<file path="config.mk">
export PLATFORM = ihp-sg13g2
export DESIGN_NAME = diamond_collector_flat
export DESIGN_NICKNAME = d
export VERILOG_FILES = /design/src/rtl/diamond_collector_if.sv /design/src/rtl/diamond_collector.sv /design/src/flat_wrapper.sv
export SDC_FILE = /design/constraint.sdc
export NUM_CORES = 1
export LEC_CHECK = 0
export BUFFER_PORTS_ARGS = -buffer_cell sg13g2_buf_2
export CAP_MARGIN = 0
export CORE_MARGIN = 30
export CORE_UTILIZATION = 60
export DETAILED_ROUTE_END_ITERATION = 10
export PLACE_DENSITY = 0.92
export SETUP_SLACK_MARGIN = 0.4
export SYNTH_ARGS = -nofsm -noshare
export SYNTH_HDL_FRONTEND = slang
export SYNTH_SLANG_ARGS = --single-unit
export TNS_END_PERCENT = 10
</file>
<file path="constraint.sdc">
create_clock -name Clk -period 3.8 [get_ports Clk]
set_clock_uncertainty 0.1 [all_clocks]
set_input_delay 0 -clock Clk [delete_from_list [all_inputs] [get_ports Clk]]
set_output_delay 0 -clock Clk [all_outputs]
set_load 0.1 [all_outputs]
</file>
<file path="src/rtl/diamond_collector_if.sv">
// Player position / frame strobe in, collection status out for diamond_collector.
interface diamond_collector_if;
  logic       frame_clk;
  logic       level_restart;
  logic [9:0] player_x;
  logic [9:0] player_y;
  logic [3:0] is_diamond_eat;
  logic [2:0] diamond_count;
  logic       eat_pulse;
  logic       diamond_flash;
  logic       all_collected;

  modport master (
    output frame_clk, level_restart, player_x, player_y,
    input  is_diamond_eat, diamond_count, eat_pulse, diamond_flash, all_collected
  );

  modport slave (
    input  frame_clk, level_restart, player_x, player_y,
    output is_diamond_eat, diamond_count, eat_pulse, diamond_flash, all_collected
  );
endinterface

</file>
<file path="src/rtl/diamond_collector.sv">
// Per-frame diamond pickup: snapshots the player on each frame tick, then tests
// one diamond per cycle for box overlap and records new collections.
module diamond_collector #(
  parameter int PLAYER_W     = 20,
  parameter int PLAYER_H     = 28,
  parameter int D_SIZE       = 20,
  parameter int D0_X         = 458,
  parameter int D0_Y         = 408,
  parameter int D1_X         = 120,
  parameter int D1_Y         = 300,
  parameter int D2_X         = 300,
  parameter int D2_Y         = 200,
  parameter int D3_X         = 540,
  parameter int D3_Y         = 100,
  parameter int FLASH_FRAMES = 8
) (
  input  logic               Clk,
  input  logic               Reset,
  diamond_collector_if.slave bus
);

  typedef enum logic [1:0] {IDLE, SCAN, DONE} state_e;

  state_e      state_q;
  logic        frame_clk_q;
  logic [1:0]  idx_q;
  logic [9:0]  sx_q, sy_q;
  logic [3:0]  eat_q;
  logic [2:0]  cnt_q, cnt_d;
  logic        pulse_q;
  logic [3:0]  flash_q, flash_d;

  logic        frame_tick;
  logic [10:0] dx, dy, sx, sy;
  logic        overlap, new_eat;

  assign frame_tick = bus.frame_clk & ~frame_clk_q;

  always_comb begin
    dx = '0;
    dy = '0;
    case (idx_q)
      2'd0: begin dx = 11'(D0_X); dy = 11'(D0_Y); end
      2'd1: begin dx = 11'(D1_X); dy = 11'(D1_Y); end
      2'd2: begin dx = 11'(D2_X); dy = 11'(D2_Y); end
      default: begin dx = 11'(D3_X); dy = 11'(D3_Y); end
    endcase
  end

  // 11-bit compares keep sx+W and Dx+SIZE from wrapping; edges are half-open.
  assign sx      = {1'b0, sx_q};
  assign sy      = {1'b0, sy_q};
  assign overlap = (sx < dx + 11'(D_SIZE)) && (sx + 11'(PLAYER_W) > dx) &&
                   (sy < dy + 11'(D_SIZE)) && (sy + 11'(PLAYER_H) > dy);
  assign new_eat = (state_q == SCAN) && overlap && !eat_q[idx_q];

  assign cnt_d   = (cnt_q == 3'd4) ? cnt_q : cnt_q + 3'd1;
  assign flash_d = (frame_tick && flash_q != 4'd0) ? flash_q - 4'd1 : flash_q;

  always_ff @(posedge Clk) begin
    if (Reset) begin
      state_q     <= IDLE;
      frame_clk_q <= 1'b0;
      idx_q       <= '0;
      sx_q        <= '0;
      sy_q        <= '0;
      eat_q       <= '0;
      cnt_q       <= '0;
      pulse_q     <= 1'b0;
      flash_q     <= '0;
    end else begin
      frame_clk_q <= bus.frame_clk;
      if (bus.level_restart) begin
        state_q <= IDLE;
        idx_q   <= '0;
        eat_q   <= '0;
        cnt_q   <= '0;
        pulse_q <= 1'b0;
        flash_q <= '0;
      end else begin
        pulse_q <= 1'b0;
        flash_q <= flash_d;
        case (state_q)
          IDLE: if (frame_tick) begin
            sx_q    <= bus.player_x;
            sy_q    <= bus.player_y;
            idx_q   <= '0;
            state_q <= SCAN;
          end
          SCAN: begin
            // A fresh collection reloads the flash, overriding this cycle's decrement.
            if (new_eat) begin
              eat_q[idx_q] <= 1'b1;
              cnt_q        <= cnt_d;
              pulse_q      <= 1'b1;
              flash_q      <= 4'(FLASH_FRAMES);
            end
            if (idx_q == 2'd3) state_q <= DONE;
            else               idx_q   <= idx_q + 2'd1;
          end
          DONE:    state_q <= IDLE;
          default: state_q <= IDLE;
        endcase
      end
    end
  end

  assign bus.is_diamond_eat = eat_q;
  assign bus.diamond_count  = cnt_q;
  assign bus.eat_pulse      = pulse_q;
  assign bus.diamond_flash  = (flash_q != 4'd0);
  assign bus.all_collected  = (cnt_q == 3'd4);

endmodule

</file>
<file path="src/flat_wrapper.sv">
// flat-port wrapper written by rule: the top's interface ports become plain ports
module diamond_collector_flat 
#(
  parameter int PLAYER_W     = 20,
  parameter int PLAYER_H     = 28,
  parameter int D_SIZE       = 20,
  parameter int D0_X         = 458,
  parameter int D0_Y         = 408,
  parameter int D1_X         = 120,
  parameter int D1_Y         = 300,
  parameter int D2_X         = 300,
  parameter int D2_Y         = 200,
  parameter int D3_X         = 540,
  parameter int D3_Y         = 100,
  parameter int FLASH_FRAMES = 8
)
  (Clk, Reset, bus_frame_clk, bus_level_restart, bus_player_x, bus_player_y, bus_is_diamond_eat, bus_diamond_count, bus_eat_pulse, bus_diamond_flash, bus_all_collected);
  diamond_collector_if bus_i ();
  input  logic Clk;
  input  logic Reset;
  input wire logic [$bits(bus_i.frame_clk)-1:0] bus_frame_clk;
  input wire logic [$bits(bus_i.level_restart)-1:0] bus_level_restart;
  input wire logic [$bits(bus_i.player_x)-1:0] bus_player_x;
  input wire logic [$bits(bus_i.player_y)-1:0] bus_player_y;
  output wire logic [$bits(bus_i.is_diamond_eat)-1:0] bus_is_diamond_eat;
  output wire logic [$bits(bus_i.diamond_count)-1:0] bus_diamond_count;
  output wire logic [$bits(bus_i.eat_pulse)-1:0] bus_eat_pulse;
  output wire logic [$bits(bus_i.diamond_flash)-1:0] bus_diamond_flash;
  output wire logic [$bits(bus_i.all_collected)-1:0] bus_all_collected;
  assign bus_i.frame_clk = bus_frame_clk;
  assign bus_i.level_restart = bus_level_restart;
  assign bus_i.player_x = bus_player_x;
  assign bus_i.player_y = bus_player_y;
  assign bus_is_diamond_eat = bus_i.is_diamond_eat;
  assign bus_diamond_count = bus_i.diamond_count;
  assign bus_eat_pulse = bus_i.eat_pulse;
  assign bus_diamond_flash = bus_i.diamond_flash;
  assign bus_all_collected = bus_i.all_collected;
  diamond_collector #(.PLAYER_W(PLAYER_W), .PLAYER_H(PLAYER_H), .D_SIZE(D_SIZE), .D0_X(D0_X), .D0_Y(D0_Y), .D1_X(D1_X), .D1_Y(D1_Y), .D2_X(D2_X), .D2_Y(D2_Y), .D3_X(D3_X), .D3_Y(D3_Y), .FLASH_FRAMES(FLASH_FRAMES)) u_core (.Clk(Clk), .Reset(Reset), .bus(bus_i));
endmodule
</file>
==> results.cfg, run 1 <==
[worst_setup_path]
cpPeakStageDelay_ns = 0.27
crit_path_cell_trace = buf_1, nand2b_1, o21ai_1, a22oi_1, o21ai_1, nand4_1, and2_1, or3_2, buf_1, o21ai_1
timing.critical_path.from = u_core.idx_q[0]$_SDFFE_PP0P_
worst-setup-path-type = register to register
cp-end-kind = register
worst-path-max-fanout = 8
reg2reg_from = u_core.idx_q[0]$_SDFFE_PP0P_
worst_path_most_repeated_cell = o21ai_1
slowest_stage = dfrbpq_1
cp-start-kind = register
cp.arrival_ns = 1.85
worst_ep_required_time_ns = 3.79

[clock_network]
cts_buffers = 9
cts_tree = built
cts_resized = 0
clock-root-buffer = buf_4
insertion_delay_ns = 0.23
postCtsSetupRepairBufs = 0
ctsHtreeMaxLevel = 3
cts.sinks = 37
cts_hold_buf = 24
clock_path_buffers = 2
cts.clk_slew.worst_paths_ns = 0.04

[drt]
vias = 2430
drcViolationCount = 0
wl_metal4_um = 458
wl_metal2_mm = 4.83
first_pass_iters = 4
viasPerCell = 5.79
route.metal3.wl_mm = 3.66
drt-total-wl_mm = 8.95
routedWlPerCell_um = 21.3
antenna_left = 0
drt-initial-drc-count = 192

[synth]
ys_seq_area_share_pct = 41.5
syn_inst = 313
yosys_register_bits = 37
avgSynthCellArea_um2 = 14.0
synth_flop_cell = dfrbpq_1
netlist_area_mm2 = 0.00437
synth_top_cell_by_area = dfrbpq_1
synth_cell_types = 33
ys.warnings.count = 1
netlist_top_cells_area = dfrbpq_1 (42%), nand2_1 (11%), a21oi_1 (8.1%), o21ai_1 (6.2%), nor2_1 (3.3%)
synthDominantCellAreaShare_pct = 41.5

[final_layout]
final_common_cell = nand2_1
utilization_pct = 76.2
fin_nets = 443
diodes = 0
area_growth_pct = 23.3
drive_gt1_share_pct = 11.2
fillCellCount = 319
final_cell_mix = nand2_1 (64), a21oi_1 (39), dfrbpq_1 (37), tiehi (37), buf_2 (33)

[power_and_ir_drop]
internal-power_w = 0.000663
p_switching_w = 0.000133
worst_ir_drop_vdd_mv = 1.85
swShare_pct = 16.7
p_clk_share_pct = 22.2
seq_power_share_pct = 68.5
power_frac_comb_pct = 9.3
power_density_mw_per_mm2 = 148
leakage_nw = 136

[sta]
drv_fanout = 0
hold_viol_final = 0
tightestPinTransition_ns = 0.594
setup_viol = 0
fin_tns_setup_ns = 0
min_period_ns = 1.86
finalCritPeriodShare_pct = 48.9
slew_violations = 0
slew_headroom_pct = 76.3
grt_setup_unrepaired = no
fmax_mhz = 538

[job]
drv_cap = 0

[grt]
grt_max_degree = 9
grt_pass1_vias = 2318
antenna_found_initial = 0
grt_usage_pct = 5.88
grt_overflow = 0
grt_pass1_wl_mm = 14.4

[floorplanning]
taps = 0
die_y_um = 145
die_area_mm2 = 0.0211
initial_core_util_pct = 61.8
core_area_mm2 = 0.00707
pin_count = 34
die_w_um = 145
num_rows = 22

[placement]
port_buffers = 33
place_congestion = 0.522
dp_hpwl_mm = 6.73

[worst_hold_path]
hold_start = bus_frame_clk
worstHoldPathType = input pin to register

[run_status]
status = completed
final timing paths:
kind / endpoint / slack, ns / cells after the start
setup / recovery: u_core.bus.is_diamond_eat[1]$_SDFFE_PP0P_ / 1.94 / 10
hold / removal: u_core.idx_q[1]$_SDFFE_PP0P_ / 0.12 / 4
setup reg to reg: u_core.bus.is_diamond_eat[1]$_SDFFE_PP0P_ / 1.94 / 10
hold reg to reg: u_core.sx_q[8]$_SDFFE_PP0P_ / 0.20 / 2
power by group through the flow:
stage	logic (W)	clock network [W]	registers, W
after global placement	0.0000551	0	0.000551
after floorplan	0.0000418	0	0.000549
after detailed placement	0.0000568	0	0.000552
after CTS	0.0000716	0.000185	0.000545
final	0.0000741	0.000177	0.000546
after global routing	0.0000813	0.000202	0.000545
cells by family after synthesis:
| group | share of synthesized area (%) |
|---|---|
| and+or+nand+nor | 30.2 |
| AOI/OAI and AO/OA | 18.1 |
| DFF | 41.5 |
| buffers and inverters | 6.52 |
| muxes | 2.49 |
| xor gates and xnor gates | 0.997 |
| other | 0.166 |
state kept, by name (all words and copies together), names as in the netlist:
name / flops
u_core.sx_q: 10
u_core.sy_q: 10
u_core.frame_clk_q: 1
u_core.bus.diamond_count: 3
u_core.bus.is_diamond_eat: 4
u_core.state_q: 2
u_core.bus.eat_pulse: 1
u_core.idx_q: 2
u_core.flash_q: 4
final cells by class:
type	count	area, um^2	share of cell area (%)
clock buffers	9	131	2.43
multi-input cells	246	2260	42.0
clock inverters	3	16.3	0.303
repair buffers	75	822	15.3
inverters	13	74.4	1.38
flip-flops and latches	37	1810	33.6
tie cells	37	269	4.98
routing by layer:
layer,vias to the layer above,track usage [%],part of all wire [%]
Metal5,-,0,0
Metal4,0,0,5.1
Metal3,91,8.37,41
Metal2,1046,16.0,54
Metal1,1293,-,-
metrics by stage:
stage | setup slack, ns | total power (W) | std cells | area, um^2 | hold WS, ns
finish | 1.94 | 0.000796 | 420 | 5390 | 0.116
global route | 1.79 | 0.000829 | 420 | 5390 | 0.120
CTS | 1.95 | 0.000802 | 420 | 5390 | 0.0862
detailed placement | 1.98 | 0.000608 | 384 | 4850 | 0.0625
global placement | 2.05 | 0.000606 | 384 | 4850 | 0.0564
floorplan | 1.71 | 0.000591 | 349 | 4630 | -0.0473
cells in the mapped netlist, types with 2 or more instances:
master and instances:
and2_1 6, or3_1 2, a21o_1 2, a21oi_1 39, inv_1 11, buf_1 8, xnor2_1 2, mux2_1 6
o21ai_1 30, a221oi_1 4, and3_1 3, nor4_1 6, nand4_1 4, buf_4 4, nand3_1 13, a22oi_1 6
nor2b_1 5, and4_1 2, inv_2 2, nor2_1 20, nor3_1 9, dfrbpq_1 37, nand2_1 64, nand2b_1 11
buf_8 4, or2_1 5, nand3b_1 2
critical path: cells and delay by family (launching register included):
kind / cells / cell delay (ns)
AND/OR/NAND/NOR: 4 / 0.56
AO/OA/AOI/OAI: 4 / 0.46
buffers and inverters: 2 / 0.35
flip-flops: 1 / 0.27
Power figures use the tool's default switching activity.
==> run 2, diff against run 1 <==
--- a/config.mk
+++ b/config.mk
@@ -8,9 +8,9 @@
 export BUFFER_PORTS_ARGS = -buffer_cell sg13g2_buf_2
 export CAP_MARGIN = 0
 export CORE_MARGIN = 30
-export CORE_UTILIZATION = 60
+export CORE_UTILIZATION = 53
 export DETAILED_ROUTE_END_ITERATION = 10
-export PLACE_DENSITY = 0.92
+export PLACE_DENSITY = 0.86
 export SETUP_SLACK_MARGIN = 0.4
 export SYNTH_ARGS = -nofsm -noshare
 export SYNTH_HDL_FRONTEND = slang
==> constraint.sdc (replaced) <==
create_clock -name Clk -period 1.5 [get_ports Clk]
set_clock_uncertainty 0.1 [all_clocks]
set_input_delay 0 -clock Clk [delete_from_list [all_inputs] [get_ports Clk]]
set_output_delay 0 -clock Clk [all_outputs]
set_load 0.1 [all_outputs]
==> results.cfg, run 2 (synthesis results as in run 1) <==
[run_status]
status = complete, but fails checks
failed_checks = setup timing

[sta]
slew_violations = 0
fin_tns_setup_ns = -1.13
tightestPinTransition_ns = 0.232
hold_viol_final = 0
finalCritPeriodShare_pct = 110
slew_headroom_pct = 90.8
setup_slack_ns = -0.144
setup_viol = 12
fmax_mhz = 608
timing.hold.ws_ns = 0.0328
min_period_ns = 1.64
grt_setup_unrepaired = yes
drv_fanout = 0

[drt]
antenna_left = 0
drcViolationCount = 0
viasPerCell = 5.77
routedWlPerCell_um = 23.1
vias = 2777
first_pass_iters = 4
drt-total-wl_mm = 11.1
drt-initial-drc-count = 221

[worst_setup_path]
slowest_stage = dfrbpq_2
cpLargestDelayFamily = simple AND/OR/NAND/NOR gates
worst-setup-path-type = register to register
cp.arrival_ns = 1.64
reg2reg_from = u_core.idx_q[1]$_SDFFE_PP0P_
timing.critical_path.from = u_core.idx_q[1]$_SDFFE_PP0P_
crit_path_cell_trace = buf_1, buf_8, nor2_1, or3_1, o21ai_1, nand4_1, and2_2, buf_1, nor4_2, mux2_1
worst_ep_required_time_ns = 1.50
cp-end-kind = register
cp-start-kind = register
cp_num_buf_inv = 3
cpPeakStageDelay_ns = 0.22
worst_path_most_repeated_cell = buf_1
worst-path-max-fanout = 6

[grt]
grt_pass1_vias = 2641
grt_overflow = 0
grt_usage_pct = 6.62
grt_max_degree = 9
antenna_found_initial = 0
grt_pass1_wl_mm = 16.9

[power_and_ir_drop]
power_density_mw_per_mm2 = 339
leakage_nw = 147
seq_power_share_pct = 64.7
power_frac_comb_pct = 12.0
p_clk_share_pct = 23.3
worst_ir_drop_vdd_mv = 4.68
p_switching_w = 0.000394
internal-power_w = 0.00174
swShare_pct = 18.5

[clock_network]
clock_path_buffers = 2
cts_buffers = 9
cts_tree = built
ctsHtreeMaxLevel = 3
cts.sinks = 37
clock-root-buffer = buf_4
cts.clk_slew.worst_paths_ns = 0.04
insertion_delay_ns = 0.23

[placement]
port_buffers = 33
place_congestion = 0.492
dp_cells = 429
dp_hpwl_mm = 7.35

[floorplanning]
die_w_um = 151
die_y_um = 151
pin_count = 34
core_area_mm2 = 0.00785
die_area_mm2 = 0.0227
initial_core_util_pct = 55.7
num_rows = 23
taps = 0

[final_layout]
largest_registers = u_core.sx_q (10), u_core.sy_q (10)
stdcell_count = 481
area_growth_pct = 44.5
diodes = 0
final_cell_mix = buf_1 (61), nand2_1 (42), buf_2 (39)
drive_gt1_share_pct = 26.2
fin_nets = 501
final_common_cell = buf_1

[job]
drv_cap = 0

[worst_hold_path]
worstHoldPathType = input pin to register
hold_start = bus_frame_clk
run 2: cell count changes in the layout (fill, tap and decap cells not counted), sizes merged:
cell / before / now
dlygate4sd3: 24 / 23
buf: 60 / 122
run 2: final cells by class:
class                           count  area, um^2
Timing Repair Buffer              133        1470
Inverter                           13        74.4
Tie cell                           37         269
Clock inverter                      3        16.3
Sequential cell                    37        1830
Multi-Input combinational cell    246        2500
Clock buffer                       12         152
Fill cell                         303        1530
run 2: routing by layer:
layer | vias to the layer above | GRT usage (%) | wire length [um]
Metal2 | 1236 | 18.0 | 5740
Metal1 | 1405 | - | -
Metal5 | - | 0 | 14
Metal4 | 2 | 0.185 | 859
Metal3 | 134 | 9.32 | 4490
run 2: power groups by stage:
stage / sequential (W) / combinational (W) / clock (W)
3_3_place_gp: 0.00139 / 0.000158 / 0
3_5_place_dp: 0.00140 / 0.000163 / 0
2_1_floorplan: 0.00139 / 0.000106 / 0
5_1_grt: 0.00138 / 0.000277 / 0.000549
6_report: 0.00138 / 0.000257 / 0.000499
4_1_cts: 0.00138 / 0.000229 / 0.000512
run 2: timing repair:
| action | in CTS | in global routing |
|---|---|---|
| setup endpoints to repair | 32 | 33 |
| hold endpoints to repair | 24 | 0 |
| hold buffers | 23 | 0 |
| gates resized for setup | 48 | 27 |
| setup buffers | 11 | 3 |
| pin swaps | 26 | 34 |
run 2: path summary, 6_finish.rpt:
kind                                          endpoint  cells after the start  slack (ns)
max           u_core.bus.diamond_count[1]$_SDFFE_PP0P_                     10       -0.14
min                       u_core.idx_q[1]$_SDFFE_PP0P_                      4        0.03
max reg2reg   u_core.bus.diamond_count[1]$_SDFFE_PP0P_                     10       -0.14
min reg2reg  u_core.bus.is_diamond_eat[2]$_SDFFE_PP0P_                      2        0.21
run 2: metrics by stage:
| step | util [%] | area (um^2) | worst slack (ns) | total power (W) |
|---|---|---|---|---|
| floorplan | - | 4650 | -0.00969 | 0.00150 |
| global placement | 67.1 | 5270 | -0.0752 | 0.00155 |
| detailed placement | 67.1 | 5270 | -0.130 | 0.00156 |
| CTS | 78.2 | 6140 | -0.0747 | 0.00212 |
| global route | 80.5 | 6310 | -0.243 | 0.00221 |
| finish | 80.5 | 6310 | -0.144 | 0.00214 |
run 2: worst register-to-register path: cells and delay by family (launching register included):
family | cells | stage delay, ns
AOI/OAI and AO/OA | 1 | 0.11
DFF | 1 | 0.22
buffers and inverters | 3 | 0.28
and+or+nand+nor | 5 | 0.61
muxes | 1 | 0.20
==> run 3, diff against run 2 <==
--- a/config.mk
+++ b/config.mk
@@ -5,12 +5,14 @@
 export SDC_FILE = /design/constraint.sdc
 export NUM_CORES = 1
 export LEC_CHECK = 0
+export ABC_CLOCK_PERIOD_IN_PS = 1500
 export BUFFER_PORTS_ARGS = -buffer_cell sg13g2_buf_2
 export CAP_MARGIN = 0
 export CORE_MARGIN = 30
 export CORE_UTILIZATION = 53
 export DETAILED_ROUTE_END_ITERATION = 10
 export PLACE_DENSITY = 0.86
+export REMOVE_ABC_BUFFERS = 1
 export SETUP_SLACK_MARGIN = 0.4
 export SYNTH_ARGS = -nofsm -noshare
 export SYNTH_HDL_FRONTEND = slang
==> results.cfg, run 3 (synthesis results as in run 1) <==
[final_layout]
fillCellCount = 308
regArea_mm2 = 0.00182
drive_gt1_share_pct = 25.7
final_cell_mix = buf_1 (45), nand2_1 (43), buf_2 (39)
utilization_pct = 79.8
final_common_cell = buf_1
area_growth_pct = 43.4
largest_registers = u_core.sx_q (10), u_core.sy_q (10)
multi_input_area_mm2 = 0.00247
diodes = 0
fin_nets = 494
stdcell_count = 471

[sta]
setup_slack_ns = -0.169
tightestPinTransition_ns = 0.251
fmax_mhz = 599
slew_headroom_pct = 90.0
hold_viol_final = 0
min_period_ns = 1.67
drv_fanout = 0
grt_setup_unrepaired = yes
timing.hold.ws_ns = 0.0531
slew_violations = 0
finalCritPeriodShare_pct = 111
setup_viol = 12

[drt]
vias = 2770
first_pass_iters = 4
routedWlPerCell_um = 22.4
antenna_left = 0
viasPerCell = 5.88
drt-total-wl_mm = 10.5
drt-initial-drc-count = 238
drcViolationCount = 0

[power_and_ir_drop]
power_frac_comb_pct = 12.1
swShare_pct = 17.7
internal-power_w = 0.00172
seq_power_share_pct = 66.2
p_switching_w = 0.000369
p_clk_share_pct = 21.7
leakage_nw = 150
power_density_mw_per_mm2 = 334
worst_ir_drop_vdd_mv = 4.22

[clock_network]
ctsHtreeMaxLevel = 3
cts_buffers = 9
clock-root-buffer = buf_4
cts.clk_slew.worst_paths_ns = 0.04
insertion_delay_ns = 0.23
clock_path_buffers = 2
cts.sinks = 37
cts_tree = built

[floorplanning]
pin_count = 34
initial_core_util_pct = 55.7
die_w_um = 151
num_rows = 23
die_area_mm2 = 0.0227
taps = 0
core_area_mm2 = 0.00785
die_y_um = 151

[grt]
grt_max_degree = 9
antenna_found_initial = 0
grt_pass1_wl_mm = 16.2
grt_pass1_vias = 2685
grt_overflow = 0
grt_usage_pct = 6.27

[worst_setup_path]
worst_ep_required_time_ns = 1.49
r2r_setup_slack_ns = -0.17
worst-path-max-fanout = 6
cp-start-kind = register
ff2ff_path_depth = 10
worst-setup-path-type = register to register
cp.arrival_ns = 1.66
cp-end-kind = register
r2r_end = u_core.bus.is_diamond_eat[1]$_SDFFE_PP0P_
reg2reg_from = u_core.sx_q[3]$_SDFFE_PP0P_

[placement]
dp_cells = 429
place_congestion = 0.495
port_buffers = 33
dp_hpwl_mm = 7.19

[worst_hold_path]
worstHoldPathType = input pin to register
hold_depth = 4
hold_start = bus_frame_clk
min_to = u_core.idx_q[1]$_SDFFE_PP0P_

[run_status]
status = complete, but fails checks
failed_checks = setup timing

[job]
drv_cap = 0
[run 3: cell count changes in the layout (fill, tap and decap cells not counted), sizes merged]
| cell | delta |
|---|---|
| buf | -11 |
| dlygate4sd3 | +1 |
[run 3: worst max path at each step]
stage | slack, ns | cells after the start | from | to
finish | -0.17 | 10 | u_core.sx_q[3]$_SDFFE_PP0P_ | u_core.bus.is_diamond_eat[1]$_SDFFE_PP0P_
detailed placement | -0.12 | 8 | u_core.sx_q[4]$_SDFFE_PP0P_ | u_core.bus.diamond_count[2]$_SDFFE_PP0P_
global route | -0.25 | 11 | u_core.sx_q[3]$_SDFFE_PP0P_ | u_core.bus.is_diamond_eat[1]$_SDFFE_PP0P_
floorplan | -0.59 | 4 | u_core.bus.diamond_count[2]$_SDFFE_PP0P_ | u_core.bus.diamond_count[0]$_SDFFE_PP0P_
global placement | -0.05 | 9 | u_core.sx_q[3]$_SDFFE_PP0P_ | u_core.bus.is_diamond_eat[3]$_SDFFE_PP0P_
CTS | -0.07 | 11 | u_core.sx_q[3]$_SDFFE_PP0P_ | u_core.bus.is_diamond_eat[3]$_SDFFE_PP0P_
[run 3: power by group through the flow]
| stage | registers (W) | clock network (W) | logic, W |
|---|---|---|---|
| global placement | 0.00139 | 0 | 0.000157 |
| global route | 0.00138 | 0.000500 | 0.000272 |
| detailed placement | 0.00139 | 0 | 0.000162 |
| floorplan | 0.00139 | 0 | 0.0000896 |
| CTS | 0.00138 | 0.000465 | 0.000229 |
| finish | 0.00138 | 0.000454 | 0.000253 |
[run 3: critical path, cell delays in order, from the launching register on]
cell and delay (ns):
dfrbpq_2 0.22, buf_8 0.09, a21oi_2 0.07, o21ai_1 0.17, a21oi_2 0.11, o21ai_1 0.14
a221oi_1 0.11, and2_2 0.12, or3_2 0.22, buf_8 0.10, o21ai_1 0.08
[run 3: stage by stage]
stage          TNS (ns)  worst slack, ns  cell area (um^2)  total power [W]
2_1_floorplan     -2.86           -0.593              4420          0.00148
3_3_place_gp     -0.475          -0.0548              5250          0.00155
3_5_place_dp     -0.954           -0.119              5250          0.00156
4_1_cts          -0.564          -0.0698              6130          0.00207
5_1_grt           -2.64           -0.247              6260          0.00216
6_report          -1.68           -0.169              6260          0.00209
[run 3: repair_timing]
item,4_1_cts,5_1_grt
endpoints found under the setup margin,32,33
resized for setup,61,18
pin swaps,33,25
hold buffers,24,0
endpoints found under the hold margin,26,0
setup buffers,4,2
[run 3: cell type report]
class,instances,area share (%)
sequential,37,29.1
tie,37,4.29
timing repair buffer,126,23.6
clock buffer,9,2.09
clock inverter,3,0.261
inverter,13,1.19
multi-input combinational,246,39.4
[run 3: metal layers]
layer	share of wire [%]	wire length (um)	track usage, %	vias to the layer above
Metal5	0.35	37	0	-
Metal1	-	-	-	1389
Metal3	39	4160	9.27	144
Metal4	8.1	855	0.452	8
Metal2	52	5490	16.2	1229
